[src/rtl/trigger_pkg.sv]
// Shared types for the D-trigger register bank and its downstream consumers.
package trigger_pkg;

   localparam int unsigned BUS_WIDTH = 10;

   typedef logic [BUS_WIDTH-1:0] bus_t;

endpackage : trigger_pkg

[src/rtl/sync_fifo.sv]
// Single-clock FIFO holding storage, pointers and fill count.
//   clk, rst   : clock, asynchronous active-low reset
//   push, din  : write request and data; ignored when full unless popping too
//   pop, dout  : read request and head data (dout combinational from storage)
//   full/empty : fill status derived from count
//   count      : entries queued, 0..DEPTH
module sync_fifo #(
   parameter int unsigned WIDTH = 10,
   parameter int unsigned DEPTH = 4
) (
   input  logic                     clk,
   input  logic                     rst,
   input  logic                     push,
   input  logic                     pop,
   input  logic [WIDTH-1:0]         din,
   output logic [WIDTH-1:0]         dout,
   output logic                     full,
   output logic                     empty,
   output logic [$clog2(DEPTH):0]   count
);

   localparam int unsigned PW = $clog2(DEPTH);
   localparam int unsigned CW = PW + 1;

   logic [WIDTH-1:0] mem [DEPTH];
   logic [PW-1:0]    rd_ptr;
   logic [PW-1:0]    wr_ptr;
   logic             push_ok;
   logic             pop_ok;

   // A full FIFO still accepts a write when the head leaves on the same edge.
   assign pop_ok  = pop && !empty;
   assign push_ok = push && (!full || pop_ok);

   assign full  = (count == CW'(DEPTH));
   assign empty = (count == CW'(0));
   assign dout  = mem[rd_ptr];

   // Storage carries no reset; stale contents are hidden behind empty.
   always_ff @(posedge clk) begin
      if (push_ok) begin
         mem[wr_ptr] <= din;
      end
   end

   // Pointers wrap naturally at DEPTH (power of two); count follows net change.
   always_ff @(posedge clk or negedge rst) begin
      if (!rst) begin
         rd_ptr <= '0;
         wr_ptr <= '0;
         count  <= '0;
      end else begin
         if (push_ok) begin
            wr_ptr <= wr_ptr + PW'(1);
         end
         if (pop_ok) begin
            rd_ptr <= rd_ptr + PW'(1);
         end
         if (push_ok && !pop_ok) begin
            count <= count + CW'(1);
         end else if (!push_ok && pop_ok) begin
            count <= count - CW'(1);
         end
      end
   end

endmodule : sync_fifo

[src/rtl/bus_change_detector.sv]
// Watches the registered trigger bus and queues every new value for a
// valid/ready consumer.
//   clk, rst  : clock, asynchronous active-low reset
//   inBus     : registered bus from the trigger bank
//   outBus    : FIFO head (combinational), meaningful while outValid=1
//   outValid  : FIFO non-empty
//   outReady  : consumer takes the head on this edge
//   count     : queued entries, 0..DEPTH
//   overflow  : sticky, set when a change was dropped on a full FIFO
module bus_change_detector
   import trigger_pkg::*;
#(
   parameter int unsigned WIDTH = BUS_WIDTH,
   parameter int unsigned DEPTH = 4
) (
   input  logic                     clk,
   input  logic                     rst,
   input  logic [WIDTH-1:0]         inBus,
   output logic [WIDTH-1:0]         outBus,
   output logic                     outValid,
   input  logic                     outReady,
   output logic [$clog2(DEPTH):0]   count,
   output logic                     overflow
);

   logic [WIDTH-1:0] prev;
   logic             change_c;
   logic             push_c;
   logic             pop_c;
   logic             full;
   logic             empty;

   assign change_c = (inBus != prev);
   assign pop_c    = outValid && outReady;
   assign push_c   = change_c && (!full || pop_c);
   assign outValid = !empty;

   // Previous-value register, refreshed every edge regardless of FIFO state.
   always_ff @(posedge clk or negedge rst) begin
      if (!rst) begin
         prev <= '0;
      end else begin
         prev <= inBus;
      end
   end

   // Sticky drop flag: a change arrived with no free slot and no pop.
   always_ff @(posedge clk or negedge rst) begin
      if (!rst) begin
         overflow <= 1'b0;
      end else if (change_c && full && !pop_c) begin
         overflow <= 1'b1;
      end
   end

   sync_fifo #(
      .WIDTH (WIDTH),
      .DEPTH (DEPTH)
   ) u_fifo (
      .clk   (clk),
      .rst   (rst),
      .push  (push_c),
      .pop   (pop_c),
      .din   (inBus),
      .dout  (outBus),
      .full  (full),
      .empty (empty),
      .count (count)
   );

endmodule : bus_change_detector
[config.mk]
export PLATFORM = asap7
export DESIGN_NAME = bus_change_detector
export DESIGN_NICKNAME = d
export VERILOG_FILES = /design/src/rtl/trigger_pkg.sv /design/src/rtl/sync_fifo.sv /design/src/rtl/bus_change_detector.sv
export SDC_FILE = /design/constraint.sdc
export NUM_CORES = 1
export LEC_CHECK = 0
export ABC_CLOCK_PERIOD_IN_PS = 380
export BUFFER_PORTS_ARGS = -buffer_cell BUFx2_ASAP7_75t_R
export CORE_MARGIN = 3
export CORE_UTILIZATION = 65
export CORNER = BC
export CTS_BUF_LIST = BUFx4_ASAP7_75t_R
export CTS_CLUSTER_DIAMETER = 10
export DETAILED_ROUTE_END_ITERATION = 7
export PLACE_DENSITY_LB_ADDON = 0.15
export SKIP_LAST_GASP = 1
export SLEW_MARGIN = 20
export SYNTH_ARGS = -nofsm -noshare
export SYNTH_HDL_FRONTEND = slang
export SYNTH_SLANG_ARGS = --single-unit
[constraint.sdc]
# times in ps, capacitances in fF
create_clock -name clk -period 380 [get_ports clk]
set_input_delay 0 -clock clk [delete_from_list [all_inputs] [get_ports clk]]
set_output_delay 0 -clock clk [all_outputs]
set_load 2 [all_outputs]
[asap7_excerpts/config.mk]
# From asap7/config.mk (excerpt)
# A value set with ?= is a default, which the design's own settings replace.
export DONT_USE_CELLS          = *x1p*_ASAP7* *xp*_ASAP7*
export DONT_USE_CELLS          += SDF* ICG*
export IO_PLACER_H             ?= M4
export IO_PLACER_V             ?= M5
export MIN_ROUTING_LAYER       ?= M2
export MIN_CLK_ROUTING_LAYER   ?= M4
export MAX_ROUTING_LAYER       ?= M7
[asap7_excerpts/tech.lef]
# From asap7/lef/asap7_tech_1x_201209.lef (excerpt)
LAYER M2
  TYPE ROUTING ;
  DIRECTION HORIZONTAL ;
  WIDTH 0.018 ;
  PITCH 0.045 0.036 ;
END M2
LAYER M3
  TYPE ROUTING ;
  DIRECTION VERTICAL ;
  PITCH 0.036 ;
  WIDTH 0.018 ;
END M3
LAYER M4
  TYPE ROUTING ;
  DIRECTION HORIZONTAL ;
  PITCH 0.048 ;
  WIDTH 0.024 ;
END M4
LAYER M5
  TYPE ROUTING ;
  DIRECTION VERTICAL ;
  PITCH 0.048 ;
  WIDTH 0.024 ;
END M5
LAYER M6
  TYPE ROUTING ;
  DIRECTION HORIZONTAL ;
  PITCH 0.064 ;
  WIDTH 0.032 ;
END M6
LAYER M7
  TYPE ROUTING ;
  DIRECTION VERTICAL ;
  PITCH 0.064 ;
  WIDTH 0.032 ;
  TYPE ROUTING ;
  DIRECTION VERTICAL ;
END M7
# From asap7/lef/asap7sc7p5t_28_R_1x_220121a.lef (excerpt)
SITE asap7sc7p5t
  CLASS CORE ;
  SIZE 0.054 BY 0.270 ;
END asap7sc7p5t
[asap7_excerpts/setRC.tcl]
# From asap7/setRC.tcl (excerpt)
# kohm/um and fF/um, for estimates until the routed wires are extracted.
set_layer_rc -layer M2 -resistance 4.62311E-02 -capacitance 1.84542E-01
set_layer_rc -layer M3 -resistance 3.63251E-02 -capacitance 1.53955E-01
set_layer_rc -layer M4 -resistance 2.03083E-02 -capacitance 1.89434E-01
set_layer_rc -layer M5 -resistance 1.93005E-02 -capacitance 1.71593E-01
set_layer_rc -layer M6 -resistance 1.18619E-02 -capacitance 1.76146E-01
set_layer_rc -layer M7 -resistance 1.25311E-02 -capacitance 1.47030E-01
set_wire_rc -signal -resistance 3.23151E-02 -capacitance 1.73323E-01
set_wire_rc -clock -resistance 5.13971E-02 -capacitance 1.44549E-01
[asap7_excerpts/cells.lib]
/* Parts of the Liberty data used for synthesis and timing (excerpt, values as in the source). It
   holds, for a selection of cell families, the type with the most instances after synthesis. It
   also covers part of the worst setup path after synthesis. Delay tables are given for some arcs of
   that path, cut to the rows and columns near its slews and loads. Of an arc's conditions, only
   those that set its delay on the path are kept. Units and nominal conditions, the same in each
   file, are given once. Everything else is left out. */
/* asap7/lib/NLDM/asap7sc7p5t_AO_RVT_FF_nldm_211120.lib.gz */
library (asap7sc7p5t_AO_RVT_FF_nldm_211120) {
  delay_model : table_lookup;
  capacitive_load_unit (1,ff);
  leakage_power_unit : "1pW";
  time_unit : "1ps";
  voltage_unit : "1V";
  nom_temperature : 0;
  nom_voltage : 0.77;
  operating_conditions (PVT_0P77V_0C) {
    process : 1;
    temperature : 0;
    voltage : 0.77;
  }
  lu_table_template (delay_template_7x7_x1) {
    variable_1 : input_net_transition;
    variable_2 : total_output_net_capacitance;
  }
  cell (AO21x1_ASAP7_75t_R) {
    area : 0.08748;
    leakage_power () {
      value : 82.0151;
    }
    pin (Y) {
      direction : output;
      function : "(A1 * A2) + (B)";
    }
    pin (A1) {
      direction : input;
      capacitance : 0.620008;
      rise_capacitance : 0.620008;
      fall_capacitance : 0.611597;
    }
    pin (A2) {
      direction : input;
      capacitance : 0.634173;
      rise_capacitance : 0.634173;
      fall_capacitance : 0.634001;
    }
    pin (B) {
      direction : input;
      capacitance : 0.634463;
      rise_capacitance : 0.626818;
      fall_capacitance : 0.634463;
    }
  }
  cell (AO22x2_ASAP7_75t_R) {
    area : 0.1458;
    pin (Y) {
      direction : output;
      function : "(A1 * A2) + (B1 * B2)";
      timing () {
        related_pin : "B1";
        timing_sense : positive_unate;
        timing_type : combinational;
        when : "(!A1 * A2 * B2)";
        cell_fall (delay_template_7x7_x1) {
          index_1 ("20, 40, 80");
          index_2 ("1.44, 2.88");
          values ( \
            "23.4499, 25.9572", \
            "28.9483, 31.5174", \
            "36.6608, 39.3609" \
          );
        }
      }
    }
    pin (A1) {
      direction : input;
      capacitance : 0.572704;
      rise_capacitance : 0.572704;
      fall_capacitance : 0.572347;
    }
    pin (A2) {
      direction : input;
      capacitance : 0.622443;
      rise_capacitance : 0.615006;
      fall_capacitance : 0.622443;
    }
    pin (B1) {
      direction : input;
      capacitance : 0.609381;
      rise_capacitance : 0.609381;
      fall_capacitance : 0.601837;
    }
    pin (B2) {
      direction : input;
      capacitance : 0.648766;
      rise_capacitance : 0.648766;
      fall_capacitance : 0.64873;
    }
  }
  cell (AOI211x1_ASAP7_75t_R) {
    area : 0.17496;
    pin (Y) {
      direction : output;
      function : "(!A1 * !B * !C) + (!A2 * !B * !C)";
      timing () {
        related_pin : "A1";
        timing_sense : negative_unate;
        timing_type : combinational;
        cell_rise (delay_template_7x7_x1) {
          index_1 ("5, 10");
          index_2 ("0.72, 1.44, 2.88");
          values ( \
            "9.62665, 12.3821, 17.8392", \
            "10.6774, 13.4455, 18.9114" \
          );
        }
      }
    }
    pin (A1) {
      direction : input;
      capacitance : 0.91577;
      rise_capacitance : 0.9071;
      fall_capacitance : 0.91577;
    }
    pin (A2) {
      direction : input;
      capacitance : 0.997;
      rise_capacitance : 0.981187;
      fall_capacitance : 0.997;
    }
    pin (B) {
      direction : input;
      capacitance : 0.975073;
      rise_capacitance : 0.958762;
      fall_capacitance : 0.975073;
    }
    pin (C) {
      direction : input;
      capacitance : 1.05968;
      rise_capacitance : 1.05968;
      fall_capacitance : 1.05803;
    }
  }
}
/* asap7/lib/NLDM/asap7sc7p5t_INVBUF_RVT_FF_nldm_220122.lib.gz */
library (asap7sc7p5t_INVBUF_RVT_FF_nldm_211120) {
  lu_table_template (delay_template_7x7_x1) {
    variable_1 : input_net_transition;
    variable_2 : total_output_net_capacitance;
  }
  cell (BUFx6f_ASAP7_75t_R) {
    area : 0.1458;
    pin (Y) {
      direction : output;
      function : "A";
      timing () {
        related_pin : "A";
        timing_sense : positive_unate;
        timing_type : combinational;
        cell_fall (delay_template_7x7_x1) {
          index_1 ("10, 20, 40");
          index_2 ("5.76, 11.52, 23.04");
          values ( \
            "14.9841, 17.745, 22.5971", \
            "18.0847, 20.795, 25.6444", \
            "22.59, 25.426, 30.38" \
          );
        }
      }
    }
    pin (A) {
      direction : input;
      capacitance : 1.33316;
      rise_capacitance : 1.33316;
      fall_capacitance : 1.32962;
    }
  }
  cell (INVx1_ASAP7_75t_R) {
    area : 0.04374;
    leakage_power () {
      value : 32.6162;
    }
    pin (Y) {
      direction : output;
      function : "!A";
    }
    pin (A) {
      direction : input;
      capacitance : 0.683716;
      rise_capacitance : 0.683678;
      fall_capacitance : 0.683716;
    }
  }
}
/* asap7/lib/NLDM/asap7sc7p5t_OA_RVT_FF_nldm_211120.lib.gz */
library (asap7sc7p5t_OA_RVT_FF_nldm_211120) {
  cell (OA21x2_ASAP7_75t_R) {
    area : 0.10206;
    leakage_power () {
      value : 118.393;
    }
    pin (Y) {
      direction : output;
      function : "(A1 * B) + (A2 * B)";
    }
    pin (A1) {
      direction : input;
      capacitance : 0.618357;
      rise_capacitance : 0.61012;
      fall_capacitance : 0.618357;
    }
    pin (A2) {
      direction : input;
      capacitance : 0.64849;
      rise_capacitance : 0.64849;
      fall_capacitance : 0.648421;
    }
    pin (B) {
      direction : input;
      capacitance : 0.636321;
      rise_capacitance : 0.636321;
      fall_capacitance : 0.629252;
    }
  }
}
/* asap7/lib/NLDM/asap7sc7p5t_SIMPLE_RVT_FF_nldm_211120.lib.gz */
library (asap7sc7p5t_SIMPLE_RVT_FF_nldm_250407) {
  lu_table_template (delay_template_7x7) {
    variable_1 : input_net_transition;
    variable_2 : total_output_net_capacitance;
  }
  cell (AND3x1_ASAP7_75t_R) {
    area : 0.08748;
    cell_leakage_power : 64.4823;
    leakage_power () {
      value : 64.4823;
    }
    pin (Y) {
      direction : output;
      function : "(A * B * C)";
    }
    pin (A) {
      direction : input;
      capacitance : 0.653322;
      rise_capacitance : 0.652422;
      fall_capacitance : 0.653322;
    }
    pin (B) {
      direction : input;
      capacitance : 0.612447;
      rise_capacitance : 0.612447;
      fall_capacitance : 0.601276;
    }
    pin (C) {
      direction : input;
      capacitance : 0.645417;
      rise_capacitance : 0.645417;
      fall_capacitance : 0.633478;
    }
  }
  cell (OR2x2_ASAP7_75t_R) {
    area : 0.08748;
    pin (Y) {
      direction : output;
      function : "(A) + (B)";
      timing () {
        related_pin : "B";
        timing_sense : positive_unate;
        timing_type : combinational;
        cell_rise (delay_template_7x7) {
          index_1 ("10, 20");
          index_2 ("1.44, 2.88");
          values ( \
            "15.043, 17.3886", \
            "17.8193, 20.1622" \
          );
        }
      }
    }
    pin (A) {
      direction : input;
      capacitance : 0.574119;
      rise_capacitance : 0.561511;
      fall_capacitance : 0.574119;
    }
    pin (B) {
      direction : input;
      capacitance : 0.572042;
      rise_capacitance : 0.572042;
      fall_capacitance : 0.571471;
    }
  }
  cell (OR3x2_ASAP7_75t_R) {
    area : 0.10206;
    pin (Y) {
      direction : output;
      function : "(A) + (B) + (C)";
      timing () {
        related_pin : "C";
        timing_sense : positive_unate;
        timing_type : combinational;
        cell_fall (delay_template_7x7) {
          index_1 ("5, 10, 20");
          index_2 ("5.76, 11.52");
          values ( \
            "32.0677, 39.999", \
            "32.9567, 40.8896", \
            "34.6591, 42.5824" \
          );
        }
      }
    }
    pin (A) {
      direction : input;
      capacitance : 0.654571;
      rise_capacitance : 0.654571;
      fall_capacitance : 0.653536;
    }
    pin (B) {
      direction : input;
      capacitance : 0.613134;
      rise_capacitance : 0.601292;
      fall_capacitance : 0.613134;
    }
    pin (C) {
      direction : input;
      capacitance : 0.643408;
      rise_capacitance : 0.630368;
      fall_capacitance : 0.643408;
    }
  }
  cell (OR4x1_ASAP7_75t_R) {
    area : 0.10206;
    pin (Y) {
      direction : output;
      function : "(A) + (B) + (C) + (D)";
      timing () {
        related_pin : "C";
        timing_sense : positive_unate;
        timing_type : combinational;
        cell_fall (delay_template_7x7) {
          index_1 ("5, 10");
          index_2 ("0.72, 1.44, 2.88");
          values ( \
            "25.011, 27.8934, 32.5978", \
            "25.9044, 28.7735, 33.4832" \
          );
        }
      }
    }
    pin (A) {
      direction : input;
      capacitance : 0.65693;
      rise_capacitance : 0.65693;
      fall_capacitance : 0.65538;
    }
    pin (B) {
      direction : input;
      capacitance : 0.613645;
      rise_capacitance : 0.602144;
      fall_capacitance : 0.613645;
    }
    pin (C) {
      direction : input;
      capacitance : 0.612334;
      rise_capacitance : 0.599666;
      fall_capacitance : 0.612334;
    }
    pin (D) {
      direction : input;
      capacitance : 0.630443;
      rise_capacitance : 0.61667;
      fall_capacitance : 0.630443;
    }
  }
}
/* asap7/lib/NLDM/asap7sc7p5t_SEQ_RVT_FF_nldm_220123.lib */
library (asap7sc7p5t_SEQ_RVT_FF_nldm_220123) {
  lu_table_template (delay_template_7x7) {
    variable_1 : input_net_transition;
    variable_2 : total_output_net_capacitance;
  }
  cell (DFFASRHQNx1_ASAP7_75t_R) {
    area : 0.37908;
    pin (QN) {
      direction : output;
      function : "IQN";
      timing () {
        related_pin : "CLK";
        timing_sense : non_unate;
        timing_type : rising_edge;
        cell_fall (delay_template_7x7) {
          index_1 ("5, 10, 20");
          index_2 ("2.88, 5.76");
          values ( \
            "46.7566, 56.3899", \
            "48.2945, 57.9249", \
            "51.0991, 60.73" \
          );
        }
      }
    }
    pin (CLK) {
      direction : input;
      capacitance : 0.503152;
      rise_capacitance : 0.503152;
      fall_capacitance : 0.502958;
    }
    pin (D) {
      direction : input;
      capacitance : 0.623429;
      rise_capacitance : 0.623429;
      fall_capacitance : 0.620511;
    }
    pin (RESETN) {
      direction : input;
      capacitance : 0.802909;
      rise_capacitance : 0.802909;
      fall_capacitance : 0.800303;
    }
    pin (SETN) {
      direction : input;
      capacitance : 1.16446;
      rise_capacitance : 1.16211;
      fall_capacitance : 1.16446;
    }
    ff (IQN,IQNN) {
      clear : "!SETN";
      clocked_on : "CLK";
      next_state : "!D";
      preset : "!RESETN";
    }
  }
  cell (DFFHQNx1_ASAP7_75t_R) {
    area : 0.2916;
    leakage_power () {
      value : 150.698;
    }
    pin (QN) {
      direction : output;
      function : "IQN";
    }
    pin (CLK) {
      direction : input;
      capacitance : 0.52201;
      rise_capacitance : 0.517449;
      fall_capacitance : 0.52201;
    }
    pin (D) {
      direction : input;
      capacitance : 0.62135;
      rise_capacitance : 0.62135;
      fall_capacitance : 0.619256;
    }
    ff (IQN,IQNN) {
      clocked_on : "CLK";
      next_state : "!D";
    }
  }
}
### Cells and area after synthesis, for the excerpt's cell types

Cells by type:

| cell type | count | area (sq um) |
|---|---|---|
| INVx1 | 47 | 2.056 |
| DFFHQNx1 | 40 | 11.664 |
| AO21x1 | 37 | 3.237 |
| OA21x2 | 22 | 2.245 |
| AND3x1 | 21 | 1.837 |
| DFFASRHQNx1 | 18 | 6.823 |
| BUFx6f | 4 | 0.583 |
| OR4x1 | 2 | 0.204 |
| OR2x2 | 2 | 0.175 |
| AOI211x1 | 1 | 0.175 |
| AO22x2 | 1 | 0.146 |
| OR3x2 | 1 | 0.102 |
| other types (26) | 127 | 13.618 |
| total | 323 | 42.865 |

### Slew, load and delay along the worst setup path after synthesis

OpenSTA, ideal clock, no wires.

| launch | value |
|---|---|
| path type | flip-flop to flip-flop |
| launch clock arrival | 0.0 ps |

Arc by arc:

| cell type | pins | edges | input slew (ps) | fanout | load (fF) | cell delay (ps) |
|---|---|---|---|---|---|---|
| DFFASRHQNx1 | CLK->QN | rise->fall | 0.0 | 4 | 3.37 | 46.9 |
| AO22x2 | B1->Y | fall->fall | 29.2 | 1 | 0.61 | 24.5 |
| OR4x1 | C->Y | fall->fall | 6.8 | 2 | 1.80 | 29.4 |
| OR3x2 | C->Y | fall->fall | 15.5 | 7 | 6.28 | 34.6 |
| BUFx6f | A->Y | fall->fall | 22.3 | 10 | 6.37 | 18.9 |
| AOI211x1 | A1->Y | fall->rise | 9.3 | 1 | 0.57 | 10.0 |
| OR2x2 | B->Y | rise->rise | 14.5 | 1 | 0.62 | 15.0 |

| end of the path | value |
|---|---|
| data arrival time | 179.2 ps |
| data required time | 365.4 ps |
| setup slack | 186.2 ps |

==> flow_metrics.env <==
export IMPL_status="finished clean"
export IMPL_p_seq_frac=0.376
export IMPL_cp_start_kind="flip-flop"
export IMPL_ys_seq_elements=58
export IMPL_avgSynthCellArea_um2=0.133
export IMPL_finClkSkew_ps=2.89
export IMPL_cts_setup_buffers=0
export IMPL_hold_class="in2reg"
export IMPL_htree_levels=3
export IMPL_drtPass1Iterations=2
export IMPL_rsz0062_at_grt="false"
export IMPL_fin_crit_ps=233
export IMPL_swShare=0.368
export IMPL_io_pins=28
export IMPL_dieWidth_um=14.1
export IMPL_yosys_warnings=1
export IMPL_row_count=29
export IMPL_fmaxAchievable_ghz=4.30
export IMPL_area_growth_pct=16.6
export IMPL_leakagePower_nw=27.5
export IMPL_dp_slack_ps=150
export IMPL_grt_pass1_wl_mm=1.45
export IMPL_wl_per_cell_um=1.96
export IMPL_hold_viol_final=0
export IMPL_routed_wl_um=908
export IMPL_hpwl_um=615
export IMPL_mostFrequentLayoutCell="BUFx2"
export IMPL_synth_area_um2=42.9
export IMPL_cts_buffers=9
export IMPL_synth_top_area_share=0.272
export IMPL_grt_max_degree=43
export IMPL_ys_types=38
export IMPL_portBuffers=27
export IMPL_cp_slowest_cell="DFFASRHQNx1"
export IMPL_p_clk_frac=0.123
export IMPL_insertion_delay_ps=46
export IMPL_cts_reportedPaths_clkPinSlew_ps=16
export IMPL_synth_top_cell_by_area="DFFHQNx1"
export IMPL_root_buffer="BUFx4"
export IMPL_crit_required_ps=380
export IMPL_viasPerCell=6.61
export IMPL_hold_ws_ps=1.00
export IMPL_cp_end_kind="primary output"
export IMPL_crit_fanout=12
export IMPL_core_area_um2=63.0
export IMPL_setup_viol=0
export IMPL_first_global_vias=2849
export IMPL_clkSinkCount=58
export IMPL_grt_use_total=0.0571
export IMPL_critPathMaxStageDelay_ps=71
export IMPL_tightest_slew_ps=133
export IMPL_drive_gt1_frac=0.388
export IMPL_grt_overflow=0
export IMPL_fillerInstances=290
export IMPL_synth_top_cells_by_area="DFFHQNx1 (27%), DFFASRHQNx1 (16%), AO21x1 (7.6%)"
export IMPL_num_antenna_cells=0
export IMPL_drtIter0Drc=77
export IMPL_finalWorstSetupSlack_ps=147
export IMPL_ir_drop_mv=5.43
export IMPL_wl_m4_um=134
export IMPL_synthCells=323
export IMPL_die_area_um2=199
export IMPL_p_per_area_nw_per_um2=26000
export IMPL_fin_nets=413
export IMPL_wl_m3_um=449
export IMPL_slew_headroom=0.584
export IMPL_worstSetupPathType="reg2out"
export IMPL_drc=0
export IMPL_max_cap_viol_count=0
export IMPL_cp_data_arrival_time_ps=233
export IMPL_period_share=0.612
export IMPL_ys_seq_area_frac=0.431
export IMPL_fin_setup_tns_ps=0
export IMPL_power_frac_comb=0.501
export IMPL_final_cell_mix="BUFx2 (68), INVx1 (47), DFFHQNx1 (40)"
export IMPL_die_h_um=14.1
export IMPL_cts_buffer_depth=2
export IMPL_wl_m2_um=299
export IMPL_detail_route_antenna_nets=0
export IMPL_place_congestion=0.535
export IMPL_reg2reg_slack_ps=150
export IMPL_initial_core_util=0.680
export IMPL_vias=3062
export IMPL_internal_power_mw=0.821
export IMPL_cts_tree="built"
export IMPL_power_switching_mw=0.478
export IMPL_finalMaxSlewViolations=0
export IMPL_crit_chain="INVx1 -> OA211x2 -> AO21x1 -> BUFx2"
registers in the layout, indices dropped and copies added, names as in the netlist:
register,count
overflow,1
prev,10
u_fifo.count,3
u_fifo.mem,40
u_fifo.rd_ptr,2
u_fifo.wr_ptr,2
cell families after synthesis:
group | synth area share
simple gates | 0.200
compound gates | 0.214
buf+inv | 0.0898
xor+xnor | 0.0636
other cells | 0.00102
flops | 0.431
power groups by stage:
stage                     sequential [mW]  combinational (mW)  clock (mW)
after detailed placement            0.495               0.642           0
after global routing                0.494               0.685       0.165
final                               0.488               0.651       0.160
after floorplan                     0.458               0.590           0
after global placement              0.493               0.636           0
after CTS                           0.488               0.653       0.158
cell type report:
| type | instances | area (um^2) | share of cell area |
|---|---|---|---|
| multi-input cells | 197 | 20.5 | 0.410 |
| flip-flops and latches | 58 | 18.5 | 0.370 |
| repair buffers | 69 | 5.04 | 0.101 |
| inverters | 47 | 2.06 | 0.0411 |
| well taps | 58 | 1.69 | 0.0338 |
| clock buffers | 10 | 1.02 | 0.0204 |
| tie cells | 18 | 0.787 | 0.0157 |
| clock inverters | 6 | 0.423 | 0.00846 |
final timing paths:
kind	startpoint	to	cells after the start
worst max register to register	u_fifo.wr_ptr[1]$_DFFE_PN0P_	u_fifo.mem[0][1]$_DFFE_PP_	3
worst min register to register	overflow$_DFFE_PN0P_	overflow$_DFFE_PN0P_	1
max in group asynchronous	rst	u_fifo.wr_ptr[1]$_DFFE_PN0P_	5
worst max-delay path	u_fifo.rd_ptr[1]$_DFFE_PN0P_	outBus[8]	4
worst min-delay path	inBus[7]	prev[7]$_DFF_PN0_	4
min in group asynchronous	rst	u_fifo.rd_ptr[1]$_DFFE_PN0P_	5
per-layer routing:
layer  part of all wire  GRT usage  vias up
M1                    -          -     1212
M3                 0.49      0.116      232
M5                0.026     0.0173        0
M2                 0.33      0.121     1595
M7                    0          0        -
M4                 0.15     0.0214       23
M6                    0          0        0
Yosys cell counts, drive strengths merged:
cell type / instances
NAND2: 15
NOR3: 1
OR4: 2
AO31: 1
OA22: 1
AO221: 1
DFFASRHQN: 18
DFFHQN: 40
AND3: 22
NOR2: 15
AOI22: 1
AO22: 1
TIEHI: 1
OAI21: 1
OA21: 22
AO32: 2
AOI211: 1
AOI21: 1
NAND3: 2
INV: 47
XOR2: 8
AO21: 44
OAI22: 1
OR2: 2
AND4: 4
AND2: 7
XNOR2: 9
OR3: 21
AND5: 1
OA31: 1
BUF: 20
OA211: 10
repair_timing:
item	CTS	global route
gates resized for setup	0	0
hold endpoints to repair	74	0
hold buffers	41	0
worst max-delay path: cells and delay by family, from the launching register on:
kind	cells	cell delay, ps
compound gates	2	58
flops	1	71
buf+inv	2	53
through the flow:
step	area [um^2]	total power, mW	std cells	util
6_report	50.0	1.30	463	0.794
2_1_floorplan	43.6	1.05	340	-
3_3_place_gp	45.6	1.13	406	0.723
3_5_place_dp	45.6	1.14	406	0.723
4_1_cts	50.0	1.30	463	0.794
5_1_grt	50.0	1.34	463	0.794
(Power assumes the default switching activity.)
